<file path="src/rtl/fp_norm_round_unit_pkg.sv">
// Shared types and constants for the FPU normalise-and-round stage.
//  rnd_mode_t   : IEEE rounding modes as encoded on the rnd_mode port.
//  norm_state_t : control states of the normalise/round sequencer.
//  EXP_MAX/EXP_BIAS : single-precision defaults (EXP_W = 8).
//  round_to_inf : decides whether an overflowed result saturates to infinity
//                 or to the largest finite magnitude.
package fp_norm_round_unit_pkg;

  typedef enum logic [1:0] {
    RND_RNE = 2'd0,
    RND_RTZ = 2'd1,
    RND_RUP = 2'd2,
    RND_RDN = 2'd3
  } rnd_mode_t;

  typedef enum logic [1:0] {
    S_IDLE  = 2'd0,
    S_NORM  = 2'd1,
    S_ROUND = 2'd2,
    S_OUT   = 2'd3
  } norm_state_t;

  localparam int EXP_MAX  = 255;
  localparam int EXP_BIAS = 127;

  // Overflow goes to infinity only when the mode rounds away from zero
  // in the direction of the result's sign (RNE always does).
  function automatic logic round_to_inf(input rnd_mode_t mode, input logic sign);
    logic inf_s;
    case (mode)
      RND_RNE: inf_s = 1'b1;
      RND_RTZ: inf_s = 1'b0;
      RND_RUP: inf_s = ~sign;
      RND_RDN: inf_s = sign;
      default: inf_s = 1'b1;
    endcase
    return inf_s;
  endfunction

endpackage

</file>
<file path="src/rtl/fp_norm_round_unit_round_inc.sv">
// fp_round_inc: combinational rounding decision and fraction increment.
//  frac     in  MAN_W  truncated fraction (hidden bit excluded)
//  guard    in  1      first discarded bit
//  sticky   in  1      OR of all remaining discarded bits
//  sign     in  1      result sign (directed modes)
//  mode     in  2      rounding mode
//  frac_out out MAN_W  rounded fraction (all zero on carry-out)
//  carry    out 1      fraction overflowed into the exponent
//  inexact  out 1      any discarded bit was set
module fp_round_inc
  import fp_norm_round_unit_pkg::*;
#(
  parameter int MAN_W = 23
) (
  input  logic [MAN_W-1:0] frac,
  input  logic             guard,
  input  logic             sticky,
  input  logic             sign,
  input  rnd_mode_t        mode,
  output logic [MAN_W-1:0] frac_out,
  output logic             carry,
  output logic             inexact
);

  logic             inc_s;
  logic [MAN_W:0]   sum_s;

  // Round-up decision for each mode.
  always_comb begin
    inc_s = 1'b0;
    case (mode)
      RND_RNE: inc_s = guard & (sticky | frac[0]);
      RND_RTZ: inc_s = 1'b0;
      RND_RUP: inc_s = (guard | sticky) & ~sign;
      RND_RDN: inc_s = (guard | sticky) & sign;
      default: inc_s = 1'b0;
    endcase
  end

  assign sum_s    = {1'b0, frac} + {{MAN_W{1'b0}}, inc_s};
  assign frac_out = sum_s[MAN_W-1:0];
  assign carry    = sum_s[MAN_W];
  assign inexact  = guard | sticky;

endmodule

</file>
<file path="src/rtl/fp_norm_round_unit.sv">
// fp_norm_round_unit: multi-cycle normalise-and-round stage after the
// significand multiplier. Normalises the raw product (one right shift or
// one left shift per cycle), rounds in one of four IEEE modes and flags
// overflow / underflow (flush to zero) / inexact.
//  clk, rst_n            clock, asynchronous active-low reset
//  in_valid/in_ready     operand handshake (ready only while idle)
//  product               unsigned PROD_W-bit significand product
//  exp_in                signed biased exponent sum, EXP_W+2 bits
//  sign_in, rnd_mode     result sign, rounding mode (sampled at accept)
//  out_valid/out_ready   result handshake; outputs held until taken
//  man_out, exp_out      rounded fraction, final biased exponent
//  sign_out              result sign
//  overflow, underflow, inexact  exception flags
module fp_norm_round_unit
  import fp_norm_round_unit_pkg::*;
#(
  parameter int MAN_W  = 23,
  parameter int EXP_W  = 8,
  parameter int PROD_W = 2 * (MAN_W + 1)
) (
  input  logic                    clk,
  input  logic                    rst_n,
  input  logic                    in_valid,
  output logic                    in_ready,
  input  logic [PROD_W-1:0]       product,
  input  logic signed [EXP_W+1:0] exp_in,
  input  logic                    sign_in,
  input  logic [1:0]              rnd_mode,
  output logic                    out_valid,
  input  logic                    out_ready,
  output logic [MAN_W-1:0]        man_out,
  output logic [EXP_W-1:0]        exp_out,
  output logic                    sign_out,
  output logic                    overflow,
  output logic                    underflow,
  output logic                    inexact
);

  localparam int XW = EXP_W + 2;
  localparam logic signed [XW-1:0] EXP_ZERO = {XW{1'b0}};
  localparam logic signed [XW-1:0] EXP_ONE  = XW'(1);
  localparam logic signed [XW-1:0] EXP_TOP  = XW'((1 << EXP_W) - 1);
  localparam logic [EXP_W-1:0]     EXP_INF  = {EXP_W{1'b1}};
  localparam logic [EXP_W-1:0]     EXP_MAXF = {{(EXP_W-1){1'b1}}, 1'b0};

  norm_state_t           state_q, state_d;
  logic [PROD_W-1:0]     prod_q, prod_d;
  logic signed [XW-1:0]  exp_q, exp_d;
  logic                  sign_q, sign_d;
  rnd_mode_t             mode_q, mode_d;
  logic                  sticky_q, sticky_d;   // bit lost by the right shift
  logic                  zero_q, zero_d;       // product was zero
  logic                  ufp_q, ufp_d;         // exponent floor hit while unnormalised
  logic                  in_ready_q, in_ready_d;
  logic                  out_valid_q, out_valid_d;
  logic [MAN_W-1:0]      man_q, man_d;
  logic [EXP_W-1:0]      expo_q, expo_d;
  logic                  signo_q, signo_d;
  logic                  ovf_q, ovf_d;
  logic                  unf_q, unf_d;
  logic                  inx_q, inx_d;

  logic [MAN_W-1:0]      rnd_frac_s;
  logic                  rnd_carry_s;
  logic                  rnd_inx_s;
  logic signed [XW-1:0]  exp_rnd_s;
  logic [MAN_W-1:0]      res_man_s;
  logic [EXP_W-1:0]      res_exp_s;
  logic                  res_ovf_s, res_unf_s, res_inx_s;

  // Binary point sits below bit PROD_W-2, so the stored fraction starts at PROD_W-3.
  fp_round_inc #(.MAN_W(MAN_W)) u_round_inc (
    .frac     (prod_q[PROD_W-3 -: MAN_W]),
    .guard    (prod_q[PROD_W-3-MAN_W]),
    .sticky   ((|prod_q[PROD_W-4-MAN_W:0]) | sticky_q),
    .sign     (sign_q),
    .mode     (mode_q),
    .frac_out (rnd_frac_s),
    .carry    (rnd_carry_s),
    .inexact  (rnd_inx_s)
  );

  assign exp_rnd_s = exp_q + XW'(rnd_carry_s);

  // Final result selection: zero bypass, overflow saturation, flush-to-zero, normal.
  always_comb begin
    res_man_s = {MAN_W{1'b0}};
    res_exp_s = {EXP_W{1'b0}};
    res_ovf_s = 1'b0;
    res_unf_s = 1'b0;
    res_inx_s = 1'b0;
    if (zero_q) begin
      res_man_s = {MAN_W{1'b0}};
    end else if (exp_rnd_s >= EXP_TOP) begin
      res_ovf_s = 1'b1;
      res_inx_s = 1'b1;
      if (round_to_inf(mode_q, sign_q)) begin
        res_exp_s = EXP_INF;
        res_man_s = {MAN_W{1'b0}};
      end else begin
        res_exp_s = EXP_MAXF;
        res_man_s = {MAN_W{1'b1}};
      end
    end else if ((exp_rnd_s <= EXP_ZERO) || ufp_q) begin
      res_unf_s = 1'b1;
      res_inx_s = 1'b1;
    end else begin
      res_man_s = rnd_frac_s;
      res_exp_s = exp_rnd_s[EXP_W-1:0];
      res_inx_s = rnd_inx_s;
    end
  end

  // Sequencer next-state and datapath next values.
  always_comb begin
    state_d     = state_q;
    prod_d      = prod_q;
    exp_d       = exp_q;
    sign_d      = sign_q;
    mode_d      = mode_q;
    sticky_d    = sticky_q;
    zero_d      = zero_q;
    ufp_d       = ufp_q;
    in_ready_d  = in_ready_q;
    out_valid_d = out_valid_q;
    man_d       = man_q;
    expo_d      = expo_q;
    signo_d     = signo_q;
    ovf_d       = ovf_q;
    unf_d       = unf_q;
    inx_d       = inx_q;
    case (state_q)
      S_IDLE: begin
        if (in_valid) begin
          prod_d     = product;
          exp_d      = exp_in;
          sign_d     = sign_in;
          mode_d     = rnd_mode_t'(rnd_mode);
          sticky_d   = 1'b0;
          zero_d     = 1'b0;
          ufp_d      = 1'b0;
          in_ready_d = 1'b0;
          state_d    = S_NORM;
        end else begin
          state_d    = S_IDLE;
        end
      end
      S_NORM: begin
        if (prod_q == {PROD_W{1'b0}}) begin
          zero_d   = 1'b1;
          state_d  = S_ROUND;
        end else if (prod_q[PROD_W-1]) begin
          prod_d   = prod_q >> 1;
          sticky_d = sticky_q | prod_q[0];
          exp_d    = exp_q + EXP_ONE;
          state_d  = S_ROUND;
        end else if (prod_q[PROD_W-2]) begin
          state_d  = S_ROUND;
        end else if (exp_q > EXP_ONE) begin
          prod_d   = prod_q << 1;
          exp_d    = exp_q - EXP_ONE;
        end else begin
          ufp_d    = 1'b1;
          state_d  = S_ROUND;
        end
      end
      S_ROUND: begin
        out_valid_d = 1'b1;
        man_d       = res_man_s;
        expo_d      = res_exp_s;
        signo_d     = sign_q;
        ovf_d       = res_ovf_s;
        unf_d       = res_unf_s;
        inx_d       = res_inx_s;
        state_d     = S_OUT;
      end
      S_OUT: begin
        if (out_ready) begin
          out_valid_d = 1'b0;
          in_ready_d  = 1'b1;
          state_d     = S_IDLE;
        end else begin
          state_d     = S_OUT;
        end
      end
      default: begin
        state_d = S_IDLE;
      end
    endcase
  end

  // State, datapath and output registers.
  always_ff @(posedge clk or negedge rst_n) begin
    if (!rst_n) begin
      state_q     <= S_IDLE;
      prod_q      <= {PROD_W{1'b0}};
      exp_q       <= EXP_ZERO;
      sign_q      <= 1'b0;
      mode_q      <= RND_RNE;
      sticky_q    <= 1'b0;
      zero_q      <= 1'b0;
      ufp_q       <= 1'b0;
      in_ready_q  <= 1'b1;
      out_valid_q <= 1'b0;
      man_q       <= {MAN_W{1'b0}};
      expo_q      <= {EXP_W{1'b0}};
      signo_q     <= 1'b0;
      ovf_q       <= 1'b0;
      unf_q       <= 1'b0;
      inx_q       <= 1'b0;
    end else begin
      state_q     <= state_d;
      prod_q      <= prod_d;
      exp_q       <= exp_d;
      sign_q      <= sign_d;
      mode_q      <= mode_d;
      sticky_q    <= sticky_d;
      zero_q      <= zero_d;
      ufp_q       <= ufp_d;
      in_ready_q  <= in_ready_d;
      out_valid_q <= out_valid_d;
      man_q       <= man_d;
      expo_q      <= expo_d;
      signo_q     <= signo_d;
      ovf_q       <= ovf_d;
      unf_q       <= unf_d;
      inx_q       <= inx_d;
    end
  end

  assign in_ready  = in_ready_q;
  assign out_valid = out_valid_q;
  assign man_out   = man_q;
  assign exp_out   = expo_q;
  assign sign_out  = signo_q;
  assign overflow  = ovf_q;
  assign underflow = unf_q;
  assign inexact   = inx_q;

endmodule

</file>
<file path="config.mk">
export PLATFORM = ihp-sg13g2
export DESIGN_NAME = fp_norm_round_unit
export DESIGN_NICKNAME = d
export VERILOG_FILES = /design/src/rtl/fp_norm_round_unit_pkg.sv /design/src/rtl/fp_norm_round_unit_round_inc.sv /design/src/rtl/fp_norm_round_unit.sv
export SDC_FILE = /design/constraint.sdc
export NUM_CORES = 1
export LEC_CHECK = 0
export ABC_AREA = 0
export ABC_CLOCK_PERIOD_IN_PS = 5400
export BUFFER_PORTS_ARGS = -buffer_cell sg13g2_buf_2
export CELL_PAD_IN_SITES_DETAIL_PLACEMENT = 0
export CELL_PAD_IN_SITES_GLOBAL_PLACEMENT = 1
export CORE_UTILIZATION = 47
export DETAILED_ROUTE_END_ITERATION = 10
export PLACE_DENSITY_LB_ADDON = 0.1
export SYNTH_ARGS = -nofsm -noshare
export SYNTH_HDL_FRONTEND = slang
export SYNTH_SLANG_ARGS = --single-unit
</file>
<file path="constraint.sdc">
create_clock -name clk -period 5.4 [get_ports clk]
set_clock_uncertainty 0.1 [all_clocks]
set_input_delay 0.27 -clock clk [delete_from_list [all_inputs] [get_ports clk]]
set_output_delay 0.27 -clock clk [all_outputs]
set_load 0.03 [all_outputs]
</file>
==> flow_summary.yaml <==
sta:
  rsz0062_at_grt: "false"
  tns_ps: 0
  setup_viol: 0
  hold_violations: 0
  slew_viol_final: 0
  min_period_ps: 2372
  whs_ps: 59.50
  finalCritPeriodShare_pct: 43.92
  maxSlewHeadroom_pct: 85.83
  drv_fanout: 1
  max_freq_mhz: 421.6
  tightest_slew_ps: 355.2
clocking:
  cts_resized: 0
  cts_buffer_depth: 2
  path_clk_slew_ps: 30
  htreeDepth: 4
  clock_tree.root_cell: "buf_8"
  worstSkewPairLatency_ps: 300
  cts_hold_buf: 0
  cts_setup_buffers: 0
  cts_sinks: 103
  cts_made_buffers: 17
  cts_tree: "built"
synthesis:
  synthesis.area_um2: 11650
  yosysSeqAreaShare_pct: 43.32
  synth_cell_types: 35
  synth_nets: 845
  ys_warn_count: 1
  synth-seq-cells: 103
  avgSynthCellArea_um2: 14.94
  synthCells: 780
grt:
  grt_max_degree: 17
  grt.overflow.total: 0
  grt_usage_pct: 9.071
  grt_pass1_vias: 6009
  antenna_found_initial: 0
  grt_pass1_wl_um: 38660
run_status:
  violations: "max-fanout violations"
  status: "finished, violations left"
flow_run:
  maxCapViolCount: 0
floorplan:
  nWellTaps: 0
  die_h_um: 192.4
  die_area_um2: 37030
  rows: 41
  die_w_um: 192.4
  start_util_pct: 47.89
  core_um2: 24330
  io_pins: 102
critical_path:
  required_ps: 5480
  cp-end-kind: "register"
  cpMaxStageDelayCell: "and4_1"
  path_cells: "buf_1 -> and4_1 -> nand4_1 -> nor3_2 -> buf_1 -> nand4_1 -> and2_1 -> nand4_1 -> buf_1 -> buf_1 -> o21ai_1"
  max_stage_delay_ps: 270
  arrival_ps: 2450
  worstPathMaxFanout: 8
  path_class: "register to register"
  cpMostUsedCell: "buf_1"
  startpoint_type: "register"
placed_design:
  dp_hpwl_um: 19810
  io_buffer_count: 101
  dp.cells: 876
  gp_congestion: 0.5194
detailed_routing:
  dr.first_iter.drc_count: 272
  routed_via_density: 6.497
  ant_nets: 0
  wl_um: 24810
  wire_per_inst_um: 27.50
  wl_metal2_um: 12510
  route.detailed.drc: 0
  via_count: 5860
  dr_wl_metal4_um: 570
  dr.pass1.iters: 4
  route.metal3.wl_um: 11730
  top_layer: "Metal4"
finish:
  fin_nets: 960
  diodes: 0
  mostFrequentLayoutCell: "dfrbpq_1"
  fin_util_pct: 53.24
  mostFrequentLayoutCells: "103 x dfrbpq_1, 101 x buf_2, 94 x o21ai_1"
  area_growth_pct: 11.17
  instances_no_fill: 902
  final_layout_size_suffix_gt1_share_pct: 14.30
pwr:
  power.density_nw_per_um2: 275.4
  ir_drop_mv: 14.67
  leakage_nw: 770.8
hold_path:
  hp-class: "input port to register"
worst paths after layout:
path,slack (ps),endpoint,startpoint,depth (start not counted)
hold / removal,60,mode_q[0],rnd_mode[0],2
max in group asynchronous,4230,out_valid,rst_n,5
hold reg to reg,190,overflow,overflow,2
setup / recovery,3030,man_out[5],prod_q[27],11
min in group asynchronous,120,prod_q[19],rst_n,1
setup reg to reg,3030,man_out[5],prod_q[27],11
cells by family (layout without fill, tap and decap cells):
kind of cell	after synthesis	in the layout	share of synthesized area, %
AO/OA/AOI/OAI	242	242	20.19
XOR/XNOR	34	34	4.237
buffers and inverters	115	237	10.09
flip-flops	103	103	43.32
multiplexers	5	5	0.7788
AND/OR/NAND/NOR	281	281	21.39
power breakdown:
group / total [mW] / switching (mW) / internal, mW
registers: 1.71 / 0.228 / 1.49
clock network: 0.679 / 0.229 / 0.449
logic: 1.17 / 0.751 / 0.423
state kept, by name, indices dropped and copies added, names as in the netlist:
| name | cells |
|---|---|
| zero_q | 1 |
| exp_q | 10 |
| overflow | 1 |
| sign_q | 1 |
| prod_q | 48 |
| mode_q | 2 |
| sticky_q | 1 |
| in_ready | 1 |
| out_valid | 1 |
| state_q | 2 |
| sign_out | 1 |
| inexact | 1 |
| underflow | 1 |
| ufp_q | 1 |
| man_out | 23 |
| exp_out | 8 |
synth_stat cells, drive strengths merged:
master  number  area share [%]
nor4        18             2.2
nand2b       9            0.70
or2          4            0.31
a21oi       80             6.2
buf         95             9.2
nand3       37             2.9
or4          1            0.12
nand4       18             1.7
or3          1            0.11
dfrbpq     103              43
a221oi       6            0.75
and4         6            0.76
nor3        11            0.98
a22oi       55             5.1
and2        12            0.93
and3         5            0.55
inv         20            0.93
o21ai       94             7.3
xnor2       18             2.2
nand2       87             5.5
a21o         7            0.76
nor2        65             4.0
mux2         5            0.78
xor2        16             2.0
nand3b       1            0.11
nor2b        6            0.50
per-stage QoR:
step                      area [um^2]  power (mW)  worst slack (ps)
after floorplan                 11650       2.618              3568
after global placement          12150       2.867              3042
after detailed placement        12150       2.892              3017
after CTS                       12950       3.576              2994
after global routing            12950       3.778              2788
final                           12950       3.566              3028
final cells by class:
type	instances	area (um^2)
clock inverter	9	48.99
multi-input combinational	562	5429
timing repair buffer	191	1569
sequential	103	5046
inverter	20	108.9
clock buffer	17	749.3
fill	1438	11370
metal layers:
layer	vias up	global-route usage [%]
Metal1	3048	-
Metal2	2708	21.47
Metal3	104	15.27
Metal4	0	0.1326
Metal5	-	0
critical path, delay by kind of cell, from the launching register on:
family,cells,cell delay [ps]
buffers and inverters,4,760
AO/OA/AOI/OAI,1,90
AND/OR/NAND/NOR,6,1120
flip-flops,1,190
Power figures use the tool's default switching activity.
